Note: the PDK is modified. The flow below ran on IHP SG13G2 with a modified .lib file, in which the cells' delays, pin capacitances and power were randomly rescaled. The results are therefore not those of the original IHP SG13G2. The other PDK files (.lef, .gds, wire RC) are unchanged.

### config.mk
export PLATFORM = ihp-sg13g2
export DESIGN_NAME = instr_issue_queue
export DESIGN_NICKNAME = d
export VERILOG_FILES = /design/src/rtl/instr_issue_queue.sv
export SDC_FILE = /design/constraint.sdc
export NUM_CORES = 1
export LEC_CHECK = 0
export ABC_AREA = 1
export ABC_CLOCK_PERIOD_IN_PS = 1800
export BUFFER_PORTS_ARGS = -buffer_cell sg13g2_buf_2
export CORE_UTILIZATION = 51
export DETAILED_ROUTE_END_ITERATION = 7
export LIB_FILES = /design/modified/sg13g2_stdcell_typ_1p20V_25C.lib
export PLACE_DENSITY = 0.75
export SLEW_MARGIN = 20
export SYNTH_ARGS = -nofsm -noshare
export SYNTH_HDL_FRONTEND = slang
export SYNTH_SLANG_ARGS = --single-unit
### constraint.sdc
create_clock -name clk -period 1.8 [get_ports clk]
set_input_delay 0 -clock clk [delete_from_list [all_inputs] [get_ports clk]]
set_output_delay 0 -clock clk [all_outputs]
set_load 0.1 [all_outputs]
### src/rtl/instr_issue_queue.sv
// Packs field-level instruction requests into 32-bit IR words and queues them for issue to the core.
// Optional build macro FIELD_CHECK_EN rejects requests whose oper_type exceeds MAX_OPER.
module instr_issue_queue #(
    parameter int DEPTH    = 4,
    parameter int MAX_OPER = 11
) (
    input  logic                       clk,
    input  logic                       sys_rst_n,
    input  logic                       req_valid,
    output logic                       req_ready,
    input  logic [4:0]                 req_oper_type,
    input  logic                       req_imm_mode,
    input  logic [4:0]                 req_rdst,
    input  logic [4:0]                 req_rsrc1,
    input  logic [4:0]                 req_rsrc2,
    input  logic [15:0]                req_isrc,
    input  logic                       flush,
    output logic                       issue_valid,
    input  logic                       issue_ready,
    output logic [31:0]                issue_ir,
    output logic [$clog2(DEPTH):0]     count,
    output logic                       req_err
);

    localparam int AW = $clog2(DEPTH);
    localparam int PW = AW + 1;

    logic [31:0]   mem_q [DEPTH];
    logic [PW-1:0] wptr_q, wptr_d;
    logic [PW-1:0] rptr_q, rptr_d;
    logic [PW-1:0] count_q, count_d;
    logic          req_err_q, req_err_d;

    logic          full;
    logic          empty;
    logic          req_fire;
    logic          oper_bad;
    logic          push_en;
    logic          pop_en;
    logic [31:0]   packed_word;

    assign full  = (wptr_q[AW] != rptr_q[AW]) && (wptr_q[AW-1:0] == rptr_q[AW-1:0]);
    assign empty = (wptr_q == rptr_q);

    assign req_ready   = !full && !flush;
    assign issue_valid = !empty;
    assign issue_ir    = empty ? 32'h0 : mem_q[rptr_q[AW-1:0]];
    assign count       = count_q;
    assign req_err     = req_err_q;

    assign req_fire = req_valid && req_ready;

`ifdef FIELD_CHECK_EN
    localparam logic [4:0] MAX_OPER_V = 5'(MAX_OPER);
    assign oper_bad = (req_oper_type > MAX_OPER_V);
`else
    assign oper_bad = 1'b0;
`endif

    assign push_en = req_fire && !oper_bad;
    assign pop_en  = issue_valid && issue_ready && !flush;

    // Immediate form places isrc in the low half; register form puts rsrc2 on top of a zero tail.
    always_comb begin
        packed_word = {req_oper_type, req_rdst, req_rsrc1, req_imm_mode, 16'h0};
        if (req_imm_mode) begin
            packed_word[15:0] = req_isrc;
        end else begin
            packed_word[15:0] = {req_rsrc2, 11'h0};
        end
    end

    always_comb begin
        wptr_d    = wptr_q;
        rptr_d    = rptr_q;
        count_d   = count_q;
        req_err_d = 1'b0;
        if (flush) begin
            wptr_d  = '0;
            rptr_d  = '0;
            count_d = '0;
        end else begin
            if (push_en) begin
                wptr_d = wptr_q + PW'(1);
            end
            if (pop_en) begin
                rptr_d = rptr_q + PW'(1);
            end
            case ({push_en, pop_en})
                2'b10:   count_d = count_q + PW'(1);
                2'b01:   count_d = count_q - PW'(1);
                default: count_d = count_q;
            endcase
            req_err_d = req_fire && oper_bad;
        end
    end

    always_ff @(posedge clk) begin
        if (!sys_rst_n) begin
            wptr_q    <= '0;
            rptr_q    <= '0;
            count_q   <= '0;
            req_err_q <= 1'b0;
        end else begin
            wptr_q    <= wptr_d;
            rptr_q    <= rptr_d;
            count_q   <= count_d;
            req_err_q <= req_err_d;
        end
    end

    // Storage is deliberately left uncleared by reset; only the pointers define validity.
    always_ff @(posedge clk) begin
        if (sys_rst_n && push_en && !flush) begin
            mem_q[wptr_q[AW-1:0]] <= packed_word;
        end
    end

endmodule

### ihp-sg13g2_excerpts/config.mk
# From ihp-sg13g2/config.mk (excerpt)
# The design's config.mk overrides what is set with ?=.
export DONT_USE_CELLS += \
sg13g2_lgcp_1 \
sg13g2_sighold \
sg13g2_slgcp_1 \
sg13g2_dfrbp_2
export MIN_ROUTING_LAYER    ?= Metal2
export MAX_ROUTING_LAYER    ?= Metal5
### ihp-sg13g2_excerpts/tech.lef
# From ihp-sg13g2/lef/sg13g2_tech.lef (excerpt)
LAYER Metal1
  TYPE ROUTING ;
  DIRECTION HORIZONTAL ;
  PITCH 0.42 ;
  WIDTH 0.16 ;
END Metal1
LAYER Metal2
  TYPE ROUTING ;
  DIRECTION VERTICAL ;
  PITCH 0.48 ;
  WIDTH 0.20 ;
END Metal2
LAYER Metal3
  TYPE ROUTING ;
  DIRECTION HORIZONTAL ;
  PITCH 0.42 ;
  WIDTH 0.20 ;
END Metal3
LAYER Metal4
  TYPE ROUTING ;
  DIRECTION VERTICAL ;
  PITCH 0.48 ;
  WIDTH 0.20 ;
END Metal4
LAYER Metal5
  TYPE ROUTING ;
  DIRECTION HORIZONTAL ;
  PITCH 0.42 ;
  WIDTH 0.20 ;
END Metal5
# From ihp-sg13g2/lef/sg13g2_stdcell.lef (excerpt)
SITE CoreSite
  CLASS CORE ;
  SIZE 0.48 BY 3.78 ;
END CoreSite
### ihp-sg13g2_excerpts/setRC.tcl
# From ihp-sg13g2/setRC.tcl (excerpt)
# kohm/um and pF/um, for estimates until the routed wires are extracted.
set_layer_rc -layer Metal2 -resistance 2.53519E-03 -capacitance 1.69121E-04
set_layer_rc -layer Metal3 -resistance 1.54329E-03 -capacitance 1.82832E-04
set_layer_rc -layer Metal4 -resistance 6.31424E-04 -capacitance 1.66454E-04
set_layer_rc -layer Metal5 -resistance 6.84051E-04 -capacitance 8.57431E-05
set_wire_rc -signal -resistance 2.07259E-03 -capacitance 1.73072E-04
set_wire_rc -clock -resistance 2.48603E-03 -capacitance 1.44812E-04
### ihp-sg13g2_excerpts/modified/cells.lib
/* modified .lib (not the original values) */
/* An excerpt, not the whole library; the values are the modified ones that the flow read. It holds,
   for a selection of cell families, the type with the most instances after synthesis (run 1). Some
   cells of the worst setup path after layout (run 1) are included. Delay tables are given for some
   arcs of that path, cut to the rows and columns near its slews and loads. Further tables are
   examples, with their first few index points only. Other cells, attributes and tables are omitted.
   */
/* /design/modified/sg13g2_stdcell_typ_1p20V_25C.lib (modified) */
library (sg13g2_stdcell_typ_1p20V_25C) {
  delay_model : table_lookup;
  capacitive_load_unit (1,pf);
  leakage_power_unit : "1pW";
  time_unit : "1ns";
  voltage_unit : "1V";
  nom_voltage : 1.2;
  power_lut_template (POWER_7x7ds1) {
    variable_1 : input_transition_time;
    variable_2 : total_output_net_capacitance;
  }
  lu_table_template (TIMING_DELAY_7x7ds1) {
    variable_1 : input_net_transition;
    variable_2 : total_output_net_capacitance;
  }
  power_lut_template (passive_POWER_7x1ds1) {
    variable_1 : input_transition_time;
  }
  cell (sg13g2_a21oi_1) {
    area : 9.072;
    cell_leakage_power : 91.5816;
    pin (Y) {
      direction : "output";
      function : "!((A1*A2)+B1)";
      timing () {
        related_pin : "A1";
        timing_sense : negative_unate;
        timing_type : combinational;
        cell_rise (TIMING_DELAY_7x7ds1) {
          index_1 ("0.0186, 0.0966, 0.174");
          index_2 ("0.001, 0.0234");
          values ( \
            "0.0581686, 0.221592", \
            "0.0900833, 0.261841", \
            "0.107553, 0.29568" \
          );
        }
      }
      internal_power () {
        related_pin : "B1";
        rise_power (POWER_7x7ds1) {
          index_1 ("0.0186, 0.0966, 0.174");
          index_2 ("0.001, 0.0234, 0.039");
          values ( \
            "0.00180792, 0.00216864, 0.00213536", \
            "0.00176, 0.00196801, 0.00200673", \
            "0.00188415, 0.00190629, 0.00195426" \
          );
        }
      }
    }
    pin (A1) {
      direction : "input";
      capacitance : 0.00271253;
    }
    pin (A2) {
      direction : "input";
      capacitance : 0.00274454;
    }
    pin (B1) {
      direction : "input";
      capacitance : 0.00259046;
    }
  }
  cell (sg13g2_and2_1) {
    area : 9.072;
    cell_leakage_power : 155.499;
    pin (X) {
      direction : "output";
      function : "(A*B)";
      timing () {
        related_pin : "A";
        timing_sense : positive_unate;
        timing_type : combinational;
        cell_rise (TIMING_DELAY_7x7ds1) {
          index_1 ("0.0186, 0.0966");
          index_2 ("0.001, 0.0234");
          values ( \
            "0.0616567, 0.125626", \
            "0.0915931, 0.156468" \
          );
        }
      }
    }
    pin (A) {
      direction : "input";
      capacitance : 0.00223745;
    }
    pin (B) {
      direction : "input";
      capacitance : 0.00223179;
    }
  }
  cell (sg13g2_buf_1) {
    area : 7.2576;
    cell_leakage_power : 98.1821;
    pin (X) {
      direction : "output";
      function : "A";
      timing () {
        related_pin : "A";
        timing_sense : positive_unate;
        timing_type : combinational;
        cell_rise (TIMING_DELAY_7x7ds1) {
          index_1 ("0.0966, 0.174");
          index_2 ("0.0234, 0.039, 0.0648");
          values ( \
            "0.143259, 0.18516, 0.254102", \
            "0.163948, 0.205769, 0.274828" \
          );
        }
      }
    }
    pin (A) {
      direction : "input";
      capacitance : 0.00235393;
    }
  }
  cell (sg13g2_buf_2) {
    area : 9.072;
    pin (X) {
      direction : "output";
      function : "A";
      timing () {
        related_pin : "A";
        timing_sense : positive_unate;
        timing_type : combinational;
        cell_rise (TIMING_DELAY_7x7ds1) {
          index_1 ("0.0186, 0.0966, 0.174, 0.3294");
          index_2 ("0.001, 0.0468, 0.078, 0.1296");
          values ( \
            "0.0538256, 0.121154, 0.163168, 0.232241", \
            "0.0897681, 0.158134, 0.200102, 0.269127", \
            "0.113024, 0.182812, 0.224844, 0.293955", \
            "0.14668, 0.220528, 0.261876, 0.330585" \
          );
        }
      }
    }
    pin (A) {
      direction : "input";
      capacitance : 0.00272403;
    }
  }
  cell (sg13g2_dfrbpq_1) {
    area : 48.9888;
    cell_leakage_power : 408.413;
    pin (Q) {
      direction : "output";
      function : "IQ";
      timing () {
        related_pin : "CLK";
        timing_sense : non_unate;
        timing_type : rising_edge;
        cell_rise (TIMING_DELAY_7x7ds1) {
          index_1 ("0.0186, 0.0966");
          index_2 ("0.039, 0.0648");
          values ( \
            "0.219844, 0.279496", \
            "0.251601, 0.310956" \
          );
        }
      }
    }
    pin (CLK) {
      direction : "input";
      capacitance : 0.00238192;
      internal_power () {
        rise_power (passive_POWER_7x1ds1) {
          index_1 ("0.0186, 0.0966, 0.174");
          values ( \
            "0.0115991, 0.0111935, 0.0112212" \
          );
        }
      }
    }
    pin (D) {
      direction : "input";
      capacitance : 0.00122087;
    }
    pin (RESET_B) {
      direction : "input";
      capacitance : 0.00437453;
    }
    ff (IQ,IQN) {
      clear : "RESET_B'";
      clocked_on : "CLK";
      next_state : "D";
    }
  }
  cell (sg13g2_inv_1) {
    area : 5.4432;
    cell_leakage_power : 86.9444;
    pin (Y) {
      direction : "output";
      function : "!(A)";
      timing () {
        related_pin : "A";
        timing_sense : negative_unate;
        timing_type : combinational;
        cell_rise (TIMING_DELAY_7x7ds1) {
          index_1 ("0.0186, 0.0966");
          index_2 ("0.001, 0.0234");
          values ( \
            "0.0222099, 0.0916887", \
            "0.0430201, 0.137569" \
          );
        }
      }
    }
    pin (A) {
      direction : "input";
      capacitance : 0.00364166;
    }
  }
  cell (sg13g2_mux2_1) {
    area : 18.144;
    cell_leakage_power : 411.386;
    pin (X) {
      direction : "output";
      function : "(!S*A0)+(S*A1)";
      timing () {
        related_pin : "A0";
        timing_sense : positive_unate;
        timing_type : combinational;
        cell_rise (TIMING_DELAY_7x7ds1) {
          index_1 ("0.0186, 0.0966, 0.174");
          index_2 ("0.001, 0.0234, 0.039");
          values ( \
            "0.0730967, 0.138437, 0.179507", \
            "0.105955, 0.171603, 0.212762", \
            "0.128315, 0.194789, 0.236081" \
          );
        }
      }
    }
    pin (A0) {
      direction : "input";
      capacitance : 0.00342008;
    }
    pin (A1) {
      direction : "input";
      capacitance : 0.00354807;
    }
    pin (S) {
      direction : "input";
      capacitance : 0.00621188;
    }
  }
  cell (sg13g2_nand2_1) {
    area : 7.2576;
    cell_leakage_power : 73.9335;
    pin (Y) {
      direction : "output";
      function : "!(A*B)";
      timing () {
        related_pin : "A";
        timing_sense : negative_unate;
        timing_type : combinational;
        cell_rise (TIMING_DELAY_7x7ds1) {
          index_1 ("0.0186, 0.0966");
          index_2 ("0.001, 0.0234, 0.039");
          values ( \
            "0.0324867, 0.12421, 0.186037", \
            "0.062499, 0.185204, 0.249236" \
          );
        }
      }
    }
    pin (A) {
      direction : "input";
      capacitance : 0.00268391;
    }
    pin (B) {
      direction : "input";
      capacitance : 0.00276965;
    }
  }
  cell (sg13g2_nor2_1) {
    area : 7.2576;
    cell_leakage_power : 102.825;
    pin (Y) {
      direction : "output";
      function : "!(A+B)";
      timing () {
        related_pin : "A";
        timing_sense : negative_unate;
        timing_type : combinational;
        cell_fall (TIMING_DELAY_7x7ds1) {
          index_1 ("0.0966, 0.174");
          index_2 ("0.001, 0.0234");
          values ( \
            "0.0509223, 0.122015", \
            "0.0658478, 0.157059" \
          );
        }
      }
      timing () {
        related_pin : "B";
        timing_sense : negative_unate;
        timing_type : combinational;
        cell_rise (TIMING_DELAY_7x7ds1) {
          index_1 ("0.0186, 0.0966");
          index_2 ("0.001, 0.0234");
          values ( \
            "0.0350893, 0.166205", \
            "0.0577351, 0.201156" \
          );
        }
      }
      internal_power () {
        related_pin : "B";
        rise_power (POWER_7x7ds1) {
          index_1 ("0.0186, 0.0966, 0.174");
          index_2 ("0.001, 0.0234, 0.039");
          values ( \
            "0.00188939, 0.00224278, 0.0022449", \
            "0.00181883, 0.00202853, 0.00205858", \
            "0.00194916, 0.00200982, 0.00202593" \
          );
        }
      }
    }
    pin (A) {
      direction : "input";
      capacitance : 0.00374004;
    }
    pin (B) {
      direction : "input";
      capacitance : 0.00359044;
    }
  }
  cell (sg13g2_nor3_1) {
    area : 9.072;
    pin (Y) {
      direction : "output";
      function : "!(A+B+C)";
      timing () {
        related_pin : "B";
        timing_sense : negative_unate;
        timing_type : combinational;
        cell_rise (TIMING_DELAY_7x7ds1) {
          index_1 ("0.0186, 0.0966");
          index_2 ("0.001, 0.0234, 0.039");
          values ( \
            "0.0706155, 0.267463, 0.40286", \
            "0.0955181, 0.295905, 0.431666" \
          );
        }
      }
    }
    pin (A) {
      direction : "input";
      capacitance : 0.00370351;
    }
    pin (B) {
      direction : "input";
      capacitance : 0.00371738;
    }
    pin (C) {
      direction : "input";
      capacitance : 0.00356547;
    }
  }
  cell (sg13g2_o21ai_1) {
    area : 9.072;
    cell_leakage_power : 144.37;
    pin (Y) {
      direction : "output";
      function : "!((A1+A2)*B1)";
      timing () {
        related_pin : "A1";
        timing_sense : negative_unate;
        timing_type : combinational;
        cell_rise (TIMING_DELAY_7x7ds1) {
          index_1 ("0.0186, 0.0966");
          index_2 ("0.001, 0.0234");
          values ( \
            "0.0655047, 0.219154", \
            "0.0934413, 0.250911" \
          );
        }
      }
    }
    pin (A1) {
      direction : "input";
      capacitance : 0.00414701;
    }
    pin (A2) {
      direction : "input";
      capacitance : 0.00410894;
    }
    pin (B1) {
      direction : "input";
      capacitance : 0.00394784;
    }
  }
  cell (sg13g2_tiehi) {
    area : 7.2576;
    cell_leakage_power : 97.551;
    pin (L_HI) {
      direction : "output";
      function : "1";
    }
  }
  cell (sg13g2_xnor2_1) {
    area : 14.5152;
    cell_leakage_power : 296.046;
    pin (Y) {
      direction : "output";
      function : "!(A^B)";
      timing () {
        related_pin : "A";
        timing_sense : non_unate;
        timing_type : combinational;
        cell_rise (TIMING_DELAY_7x7ds1) {
          index_1 ("0.0186, 0.0966, 0.174");
          index_2 ("0.001, 0.0234, 0.039");
          values ( \
            "0.0500444, 0.171502, 0.254239", \
            "0.0753828, 0.201096, 0.284169", \
            "0.0911234, 0.226658, 0.310448" \
          );
        }
      }
    }
    pin (A) {
      direction : "input";
      capacitance : 0.00657749;
    }
    pin (B) {
      direction : "input";
      capacitance : 0.00595332;
    }
  }
}
The following results are with the modified .lib, not the original.
Word level (Yosys, flattened, before mapping)
Memories as Yosys holds them, arrays and structs flattened. A register that Yosys moved wholly into a read port is not among the register bits.
Cells that the tools add are included.
- add/subtract/negate cells: 4
- $mul: 0
- div/mod/pow operators: 0
- $lt $le $gt $ge: 0
- eq/ne operators: 5
- shifts and indexed selects: 0
- multiplexer cells: 7
- bitwise gates (word level): 1
- reduce and logical (&&, ||, !) cells: 12
- operators with widths (operator ; number):
    two-way mux 32 bit ; 1
    two-way mux 16 bit ; 1
    adder 3 x 1 -> 3 bit (second input constant) ; 3
    logical AND 1 bit ; 7
    case mux 3 bit (2 select lines) ; 1
    two-way mux 2 bit ; 2
    equality test 3 bit ; 1
    zero test 1 bit ; 3
    subtractor 3 x 1 -> 3 bit (second input constant) ; 1
    equality test 2 x 1 -> 1 bit (second input constant) ; 1
    equality test 2 bit ; 1
    equality test 2 bit (second input constant) ; 1
    two-way mux 1 bit ; 2
    nonzero test 2 bit ; 1
    OR reduction 2 bit ; 1
    inequality test 1 bit ; 1
    NOT 1 bit ; 1
- flip-flop bits (word level): 9
- latch bits: 0
- RAM bits: 128
- bits in read-only memories: 0
- bits of input ports: 42
- output and inout bits: 38
- word-level logic and storage cells: 33
- memories kept: 1
- memories (memory ; depth ; width ; rd ports ; clocked after Yosys merged registers in ; write ports ; line ; RTL):
    mem_q ; 4 ; 32 ; 1 ; 1 ; 1 ; 28 ; logic [31:0] mem_q [DEPTH];

Longest topological paths before layout
Gate-level depths: netlist (run 1).
- depth in word-level cells: 9
- depth in mapped cells: 9
- depth with buffers taken out: 9

Worst setup path before layout (run 1)
No wires, ideal clock.
- kind: register to output
- start point: reg wptr_q[1]
- end point: out issue_ir[10]
- arrival time: 1911 ps
- required time: 1800 ps
- setup slack: -111 ps
- cell stages (with the launch flop): 7
- cell sequence: dfrbpq_1 xor2_1 nor2_1 nand2_1 inv_1 buf_1 nor2_1
- longest elaborated chain between the ends: 2
- RTL lines (what ; line ; RTL):
    from (decl) ; 29 ; logic [PW-1:0] wptr_q, wptr_d;
    from (signal assigned) ; 105 ; wptr_q <= wptr_d;
    equality test 3 bit ; 43 ; assign empty = (wptr_q == rptr_q);
    two-way mux 32 bit ; 47 ; assign issue_ir = empty ? 32'h0 : mem_q[rptr_q[AW-1:0]];
    to (decl) ; 20 ; output logic [31:0] issue_ir,
No other way between the ends.

The excerpt's cells in the synthesized netlist (run 1)
- instances and area (cell ; number ; area of all instances (µm²)):
    nor2_1 ; 221 ; 1603.9
    dfrbpq_1 ; 139 ; 6809.4
    a21oi_1 ; 89 ; 807.4
    inv_1 ; 60 ; 326.6
    o21ai_1 ; 53 ; 480.8
    nor3_1 ; 37 ; 335.7
    buf_1 ; 28 ; 203.2
    nand2_1 ; 21 ; 152.4
    and2_1 ; 7 ; 63.5
    xnor2_1 ; 2 ; 29.0
    mux2_1 ; 1 ; 18.1
    tiehi ; 1 ; 7.3
    types not in the excerpt (10) ; 151 ; 2395.0
    all cells ; 810 ; 13232.4

Worst setup path after layout (run 1), arc by arc
Loads are pin plus wire capacitance. Wire resistance can move a delay away from a plain table lookup.
- kind: register to output
- launch clock arrival: 0.3486 ns
- arc by arc (cell ; pins ; edge in and out ; wire delay to the input (ns) ; input slew (ns) ; output load (pF) ; cell delay (ns)):
    dfrbpq_1 ; CLK to Q ; rise to rise ; 0.0000 ; 0.0214 ; 0.0617 ; 0.2725
    buf_2 ; A to X ; rise to rise ; 0.0011 ; 0.2108 ; 0.0389 ; 0.1788
    buf_2 ; A to X ; rise to rise ; 0.0006 ; 0.0879 ; 0.0449 ; 0.1504
    buf_1 ; A to X ; rise to rise ; 0.0009 ; 0.0966 ; 0.0277 ; 0.1545
    nor2_1 ; A to Y ; rise to fall ; 0.0001 ; 0.1142 ; 0.0045 ; 0.0662
    nor3_1 ; B to Y ; fall to rise ; 0.0000 ; 0.0417 ; 0.0070 ; 0.1311
    nor2_1 ; A to Y ; rise to fall ; 0.0001 ; 0.1246 ; 0.0053 ; 0.0714
    nor2_1 ; B to Y ; fall to rise ; 0.0001 ; 0.0454 ; 0.0053 ; 0.0687
    buf_2 ; A to X ; rise to rise ; 0.0001 ; 0.0639 ; 0.1027 ; 0.2168
- arrival time: 1.6632 ns
- required time: 1.8000 ns
- setup slack: 0.1368 ns

The following results are with the modified .lib, not the original.
==> results of run 1 <==
## final cells by class
| cell class | instances | area [µm²] |
|---|---|---|
| clock buffers | 60 | 1580 |
| flip-flops and latches | 139 | 6810 |
| fillers | 1259 | 8690 |
| inverters | 60 | 328 |
| multi-input cells | 553 | 5070 |
| tie cells | 140 | 1020 |
| repair buffers | 205 | 2030 |
## flip-flops by register name (all words and copies together) (netlist names), named ones only
signal,cells
wptr_q,3
mem_q,128
count,3
rptr_q,3
## path summary, 6_finish.rpt
check,from,end,slack (ns)
min reg2reg,mem_q[3][15],mem_q[3][15],0.27
max reg2reg,wptr_q[1],mem_q[0][23],0.21
min,req_isrc[11],mem_q[0][11],0.02
max,flop,issue_ir[30],0.14
## cells by family after synthesis
family | after synthesis | share of synthesized area, %
AND/OR/NAND/NOR | 343 | 21.1
AO/OA/AOI/OAI | 205 | 16.6
flip-flops | 139 | 51.5
buffers and inverters | 116 | 10.1
XOR/XNOR | 4 | 0.439
other | 2 | 0.110
multiplexers | 1 | 0.137
## worst reg2reg max path: stages, from the launching register on
cell      delay [ns]
dfrbpq_1        0.20
xor2_1          0.17
nor3_2          0.08
nor3_2          0.12
nand3_1         0.18
nor2_1          0.18
buf_8           0.13
buf_8           0.08
buf_1           0.20
nor2_2          0.07
a21oi_2         0.07
## timing repair
item / CTS / global route
hold endpoints to repair: 112 / 1
gates resized for setup: 0 / 5
hold buffers: 34 / 1
setup endpoints to repair: 0 / 20
## power by group
group	internal (W)	switching, W	total (W)
logic	0.000264	0.000440	0.000704
clock network	0.00272	0.00108	0.00381
registers	0.00477	0.000144	0.00491
## per-stage QoR
stage	TNS [ns]	cells	power (W)
floorplan	0	948	0.00541
global placement	0	1062	0.00556
detailed placement	0	1062	0.00559
CTS	0	1156	0.00946
global route	-0.000611	1157	0.00973
finish	0	1157	0.00942
## layer usage
metal   routed length, µm  up-vias  track usage [%]
Metal3              10300      106             13.5
Metal5                 57        -                0
Metal2              13000     2575             21.7
Metal1                  -     3271                -
Metal4                676        4            0.104
## cells in the final DEF, fill, tap and decap left out, types with 4 or more instances in the layout
master         Yosys  final
nand2_1           21     20
buf_16             7     16
nor2_1           221    221
o21ai_1           53     53
buf_1             28     88
dfrbpq_1         139    139
nor3_2             4      4
and2_1             7      7
nor3_1            37     37
nor2b_1            5      5
dlygate4sd3_1      0     35
nand2_2           13     14
buf_8             21     36
nor2_2            34     34
buf_2              0     88
inv_1             60     59
a21oi_2           63     63
a21oi_1           89     89
tiehi              1    139
==> metrics, run 1 <==
status=finished, violations left; failing checks=max-fanout violations; HPWL after DPL=between 15000 and 20000 µm; layout net count=1190; Critical Path Fanout Max=8; largest net degree at the start of global routing=17; part of the Yosys area used for sequential elements=51.5%; worst path buffer plus inverter count=4; post-route cell area=around 0.017 mm²; DRT Pass-1 Iters=4; Rel. slew slack=between 80 and 90%; top post-synthesis cells by area=dfrbpq_1 (51%), nor2_1 (12%), a21oi_2 (6.9%); Yosys top cell by area=dfrbpq_1; global-route wire length before repair=a little under 40000 µm; Initial Util=around 52%; max cap viols=0; Site Rows=42; worst hold margin=between 0.02 and 0.025 ns; CTS tree=done; min-delay worst type=in -> reg; Pwr Density=~560 mW/mm²; cell family with the largest share of critical-path delay=buffers and inverters; # IOs=80; setup clock skew after layout=~0.0048 ns; Final Hold Viols=0; Critical Path RT=around 1.8 ns; Post-synth top cells=nor2_1 (221), dfrbpq_1 (139), a21oi_1 (89); area grow syn2layout=27.2%; peak supply drop=between 20000 and 25000 µV; Avg Cell Area, Syn=around 16 µm²; vias in the first global route=6221; port buffer count=a little under 80; CTS H-tree lvls=5; mapped cell area=about 0.013 mm²; Clock Pin Slew Worst Setup and Hold Paths=around 0.02 ns; GRT Overall Usage=approximately 8.6%; crit path kind=reg -> out; fmax=0.601 GHz; # DRC=0; Post-DP Area=approximately 0.015 mm²; grt ovf=0; via count=between 5k and 6k; CP max stage delay=0.27 ns; pre-CTS setup slack=roughly 0.24 ns; vias per cell=5.15; # Post-CTS Setup Buffers=0; initial antenna violation count=0; Worst-Margin Slew=~0.32 ns; Worst-Skew Late Latency=around 0.35 ns; crit path launch type=flop; Tap Count=0; Distinct cells, synth=22; CP Data Arrival Time=between 1.5 and 2 ns; Final min period=about 1.7 ns; pins over their fanout limit=1; Pleak=~940 nW; ant diodes=0; die width=between 150 and 200 µm; DR WL/cell=approximately 21 µm; Critical-path top delay cell=dfrbpq_1; Post-Synthesis Cells=810; fin. max-slew vios=0; share of the synthesized area in the top cell type=51.5%; TritonCTS Buffers=49; Most used DFF post-synth=dfrbpq_1; Crit. path cell count=8; fin worst setup slack=between 0.1 and 0.15 ns; fraction of layout cells with a size suffix above 1=22.3%; most frequent cell after synthesis=nor2_1; clk sink count=139; count of final setup violators=0; Antenna Nets Post-Route=0; Hold Crit Depth=4; Ys Warns=1; routability cong.=between 0.5 and 0.6; register bit total from synthesis=around 140; critical path capture point type=output port; 1st-iter DRT viols=267; Bufs on Longest Clock Path=3; detailed-route wire length=about 24000 µm; DIE HEIGHT=roughly 200 µm; cells along the critical path=buf_2 > buf_2 > buf_1 > nor2_1 > nor3_1 > nor2_1 > nor2_1 > buf_2; final worst-path cycle share=about 90%; reg2reg path depth=10; CORE AREA=0.0255 mm²; Die ar.=0.0384 mm²; Final Util=between 60% and 70%; CTS Root Cell=buf_8
No activity file was read; power rests on OpenSTA's default activity.
==> inputs of run 2 (changes only) <==
--- a/config.mk
+++ b/config.mk
@@ -8,6 +8,7 @@
 export ABC_AREA = 1
 export ABC_CLOCK_PERIOD_IN_PS = 1800
 export BUFFER_PORTS_ARGS = -buffer_cell sg13g2_buf_2
+export CORE_ASPECT_RATIO = 1.4
 export CORE_UTILIZATION = 51
 export DETAILED_ROUTE_END_ITERATION = 7
 export LIB_FILES = /design/modified/sg13g2_stdcell_typ_1p20V_25C.lib
The following results are with the modified .lib, not the original.
==> metrics, run 2 (same netlist as run 1, synthesis figures left out) <==
filler cell count=1302; cell family with the largest share of critical-path delay=buffers and inverters; failing checks=max-fanout violations; ant diodes=0; global-route wire length before repair=38400 µm; Hold Crit Depth=4; Final min period=1.66 ns; pins over their fanout limit=1; port buffer count=78; # IOs=80; Register-to-Register Setup Slack=about 0.23 ns; Non-Filler Instances=about 1.1k; final worst-path cycle share=92.3%; peak supply drop=approximately 13000 µV; routability cong.=just over 0.5; area of the multi-input gates=slightly above 0.005 mm²; Seq. cell area=slightly below 0.007 mm²; reg-to-reg endpoint=mem_q[2][13]; status=finished, violations left; most frequent cells in the layout=nor2_1 (221), dfrbpq_1 (139), tiehi (139), buf_2 (100), a21oi_1 (89); Clk network pwr share=slightly above 40%; DR WL Metal3=slightly above 9000 µm; Critical Path Fanout Max=8; fmax=approximately 0.6 GHz; max cap viols=0; detailed-route wire length=roughly 24000 µm; # Post-CTS Setup Buffers=0; RSZ-0062 raised after global routing=false; DRT Pass-1 Iters=4; Pleak=between 900 and 1000 nW; Rel. slew slack=about 87%; Critical Path RT=1.80 ns; HPWL after DPL=about 18000 µm; Worst-Skew Late Latency=between 0.3 and 0.4 ns; DIE HEIGHT=approximately 230 µm; min-delay worst type=in -> reg; Tap Count=0; # placed instances=about 1.1k; CTS H-tree lvls=5; die width=171 µm; max reg flops=about 130; fraction of layout cells with a size suffix above 1=about 23%; Die ar.=~0.039 mm²; Final Hold Viols=0; vias in the first global route=6100; sw frac=between 10% and 20%; via count=5967; CP Data Arrival Time=about 1.7 ns; most common cell after layout, fill and taps aside=nor2_1; worst hold path endpoint=mem_q[2][13]; TritonCTS Buffers=roughly 50; DR WL Metal4=around 540 µm; CTS tree=done; fin. max-slew vios=0; hold path startpoint=req_isrc[13]; area grow syn2layout=26.4%; setup clock skew after layout=about 0.007 ns; count of final setup violators=0; Pwr Density=roughly 560 mW/mm²; Initial Util=approximately half; worst path buffer plus inverter count=4; vias per cell=5.19; cells along the critical path=buf_2 > buf_1 > buf_1 > nor2_1 > nor3_1 > nor2_1 > nor2_1 > buf_2; CORE AREA=~0.026 mm²; DR WL/cell=around 21 µm; # DRC=0; initial antenna violation count=0; 1st-iter DRT viols=about 320; grt ovf=0; CP max stage delay=approximately 0.23 ns; crit path launch type=flop; reg2reg path depth=9; Clock Pin Slew Worst Setup and Hold Paths=0.02 ns; Antenna Nets Post-Route=0; critical path capture point type=output port; Reg2Reg Launch Point=wptr_q[1]; Comb power frac=under 10%; CTS Root Cell=buf_8; crit path kind=reg -> out; Bufs on Longest Clock Path=3; largest net degree at the start of global routing=17; clk sink count=139; Tot Pwr=0.00942 W; layout net count=between 1k and 1.5k; Internal=0.00775 W; Site Rows=50; Setup TNS Final=0 ns; sequential power share=52.1%; Worst-Margin Slew=roughly 0.33 ns; Critical-path top delay cell=dfrbpq_1; Psw=0.00167 W; most used cell, CP=nor2_1; Metal2 Wirelength=around 14000 µm; GRT Overall Usage=8.54%
[run 2: changes by cell type in the layout (fill, tap and decap cells not counted), sizes merged]
cell	before	now
buf	230	226
dlygate4sd3	35	31
[run 2: final cells by class]
cell class	count	share of cell area [%]
flip-flops and latches	139	40.7
multi-input cells	553	30.3
repair buffers	197	11.5
clock buffers	60	9.47
tie cells	140	6.08
inverters	60	1.95
[run 2: worst max-delay path by stage]
stage,startpoint,end,slack (ns),cells past startpoint
6_report,flop,issue_ir[18],0.14,8
2_1_floorplan,wptr_q[1],issue_ir[10],0.16,6
5_1_grt,flop,issue_ir[1],0.003,8
3_3_place_gp,wptr_q[1],mem_q[2][13],0.30,9
4_1_cts,flop,issue_ir[6],0.10,8
3_5_place_dp,wptr_q[1],mem_q[2][13],0.26,9
[run 2: timing repair]
| action | in CTS | in global routing |
|---|---|---|
| setup endpoints to repair | 0 | 3 |
| hold buffers | 31 | 0 |
| resized for setup | 0 | 1 |
| hold endpoints to repair | 110 | 0 |
[run 2: stage by stage]
step | hold WS, ns | cell area [µm²] | worst slack, ns | utilization (%)
6_report | 0.0204 | 16700 | 0.138 | 65.1
5_1_grt | 0.00378 | 16700 | 0.00293 | 65.1
4_1_cts | 0.000746 | 16700 | 0.103 | 65.1
2_1_floorplan | 0.0978 | 14200 | 0.161 | -
3_5_place_dp | 0.181 | 14600 | 0.256 | 57.0
3_3_place_gp | 0.177 | 14600 | 0.300 | 57.0
[run 2: worst min-delay path, cell delays in order]
cell and delay [ns]:
buf_2 0.05, and2_1 0.07, a21oi_1 0.10, a21oi_2 0.09
[run 2: power by group through the flow]
stage               logic (W)  registers [W]  clock network [W]
global route         0.000782        0.00493            0.00399
global placement     0.000632        0.00493                  0
floorplan            0.000510        0.00490                  0
finish               0.000701        0.00490            0.00381
CTS                  0.000697        0.00491            0.00384
detailed placement   0.000650        0.00493                  0
[run 2: per-layer routing]
metal / vias to the layer above / part of all wire [%] / GRT usage [%]
Metal5: - / 0 / 0
Metal4: 0 / 2.3 / 0
Metal3: 101 / 39 / 11.9
Metal2: 2608 / 59 / 23.3
Metal1: 3258 / - / -
==> inputs of run 3 (changes only) <==
==> constraint.sdc (replaced) <==
create_clock -name clk -period 1.8 [get_ports clk]
set_input_delay 0.09 -clock clk [delete_from_list [all_inputs] [get_ports clk]]
set_output_delay 0.09 -clock clk [all_outputs]
set_load 0.1 [all_outputs]
The following results are with the modified .lib, not the original.
==> metrics, run 3 (same netlist as run 1, synthesis figures left out) <==
status=finished, violations left; failing checks=max-fanout violations; most common cell after layout, fill and taps aside=nor2_1; port buffer count=a little under 80; vias in the first global route=6132; Worst-Skew Late Latency=0.35 ns; Pwr Density=552 mW/mm²; Tot Pwr=between 0.009 and 0.01 W; fraction of layout cells with a size suffix above 1=26.1%; vias per cell=5.17; Tap Count=0; # IOs=80; peak supply drop=slightly above 6000 µV; most frequent cells in the layout=nor2_1 (191), dfrbpq_1 (139), tiehi (139), a21oi_1 (89); Final min period=approximately 1.7 ns; Register-to-Register Setup Slack=between 0.15 and 0.2 ns; layout net count=between 1k and 1.5k; ant diodes=0; GRT Metal3 Usage=12.5%; Site Rows=50; min-delay worst type=in -> reg; crit path kind=reg -> out; CTS Root Cell=buf_8; Clock Pin Slew Worst Setup and Hold Paths=~0.020 ns; CTS H-tree lvls=5; Bufs on Longest Clock Path=3; GRT Overall Usage=between 8 and 9%; sw frac=18.0%; DR WL/cell=about 21 µm; Die ar.=slightly below 0.04 mm²; # Post-CTS Setup Buffers=0; HPWL after DPL=about 18000 µm; Worst-Margin Slew=~0.34 ns; Rel. slew slack=approximately 87%; final worst-path cycle share=93.4%; Internal=about 0.0078 W; Pleak=about 930 nW; fin worst setup slack=between 0.1 and 0.15 ns; Antenna Nets Post-Route=0; # DRC=0; pre-CTS setup slack=roughly 0.22 ns; area grow syn2layout=30.1%; via count=a little under 6k; grt ovf=0; crit path launch type=flop; DRT Pass-1 Iters=4; Critical Path RT=between 1.5 and 2 ns; fin. max-slew vios=0; sequential power share=just over 50%; DIE HEIGHT=between 200 and 250 µm; clk sink count=around 140; pins over their fanout limit=1; 1st-iter DRT viols=between 200 and 300; Setup TNS Final=0 ns; Critical Path Fanout Max=8; filler cell count=roughly 1.2k; CTS tree=done; RSZ-0062 raised after global routing=false; critical path capture point type=output port; Metal4 usage=0%; Initial Util=51.5%; max reg flops=128; die width=171 µm; global-route wire length before repair=approximately 39000 µm; CORE AREA=between 0.02 and 0.03 mm²; TritonCTS Buffers=between 40 and 50; count of final setup violators=0; initial antenna violation count=0; setup clock skew after layout=between 0.006 and 0.007 ns; max cap viols=0; routability cong.=slightly below 0.5; Final Hold Viols=0; Clk network pwr share=roughly 40%; Comb power frac=roughly 8.0%; CP Data Arrival Time=~1.6 ns; busiest layer in global routing=Metal2; Psw=0.00171 W; largest net degree at the start of global routing=17; detailed-route wire length=between 20000 and 25000 µm; fmax=~0.60 GHz; Seq. cell area=around 0.007 mm²; Metal2 GRT Util=23.0%; area of the multi-input gates=0.00518 mm²
## run 3: cell types whose count changed in the layout (fill, tap and decap cells not counted), moves of 5 or more
| cell | delta |
|---|---|
| buf_8 | +5 |
| buf_2 | -24 |
| buf_16 | +16 |
| dlygate4sd3_1 | -16 |
| nor2_1 | -30 |
| nor2_2 | +30 |
## run 3: power groups by stage
stage / sequential, W / combinational, W / clock, W
floorplan: 0.00490 / 0.000533 / 0
global placement: 0.00493 / 0.000714 / 0
detailed placement: 0.00494 / 0.000734 / 0
CTS: 0.00491 / 0.000763 / 0.00385
global route: 0.00493 / 0.000842 / 0.00401
finish: 0.00491 / 0.000764 / 0.00382
## run 3: metrics by stage
stage,instance area [µm²],util [%],hold slack [ns],instances
after floorplan,14300,-,0.188,948
after global placement,15400,59.9,0.264,1057
after detailed placement,15400,59.9,0.266,1057
after CTS,17200,67.1,0.0193,1132
after global routing,17200,67.1,0.0248,1132
final,17200,67.1,0.0326,1132
## run 3: metal layers
layer | routed length, µm | part of all wire (%)
Metal2 | 13800 | 58
Metal3 | 9410 | 39
Metal4 | 637 | 2.7
Metal5 | 0 | 0
## run 3: what timing repair did
item / in CTS / in global routing
hold endpoints to repair: 48 / 0
resized for setup: 1 / 1
endpoints found under the setup margin: 4 / 4
hold buffers: 15 / 0
pin swaps: 0 / 0
cloned: 0 / 0
## run 3: worst max-delay path, stage by stage (launching register included)
cell      delay [ns]
dfrbpq_1        0.21
buf_1           0.22
buf_1           0.22
o21ai_1         0.09
a21oi_1         0.15
nor2_1          0.09
nor2_2          0.05
buf_2           0.21
## run 3: layout make-up
class / instances / share of cell area, %
tie cells: 140 / 5.90
clock buffers: 60 / 9.20
multi-input cells: 553 / 30.1
repair buffers: 180 / 13.4
inverters: 60 / 1.91
flip-flops and latches: 139 / 39.5
## run 3: path summary, 6_finish.rpt
check,from,endpoint,cells past startpoint
worst max register to register,wptr_q[1],mem_q[0][21],9
worst max-delay path,flop,issue_ir[2],7
worst min-delay path,req_isrc[1],mem_q[2][1],3
worst min register to register,mem_q[3][19],mem_q[3][19],2
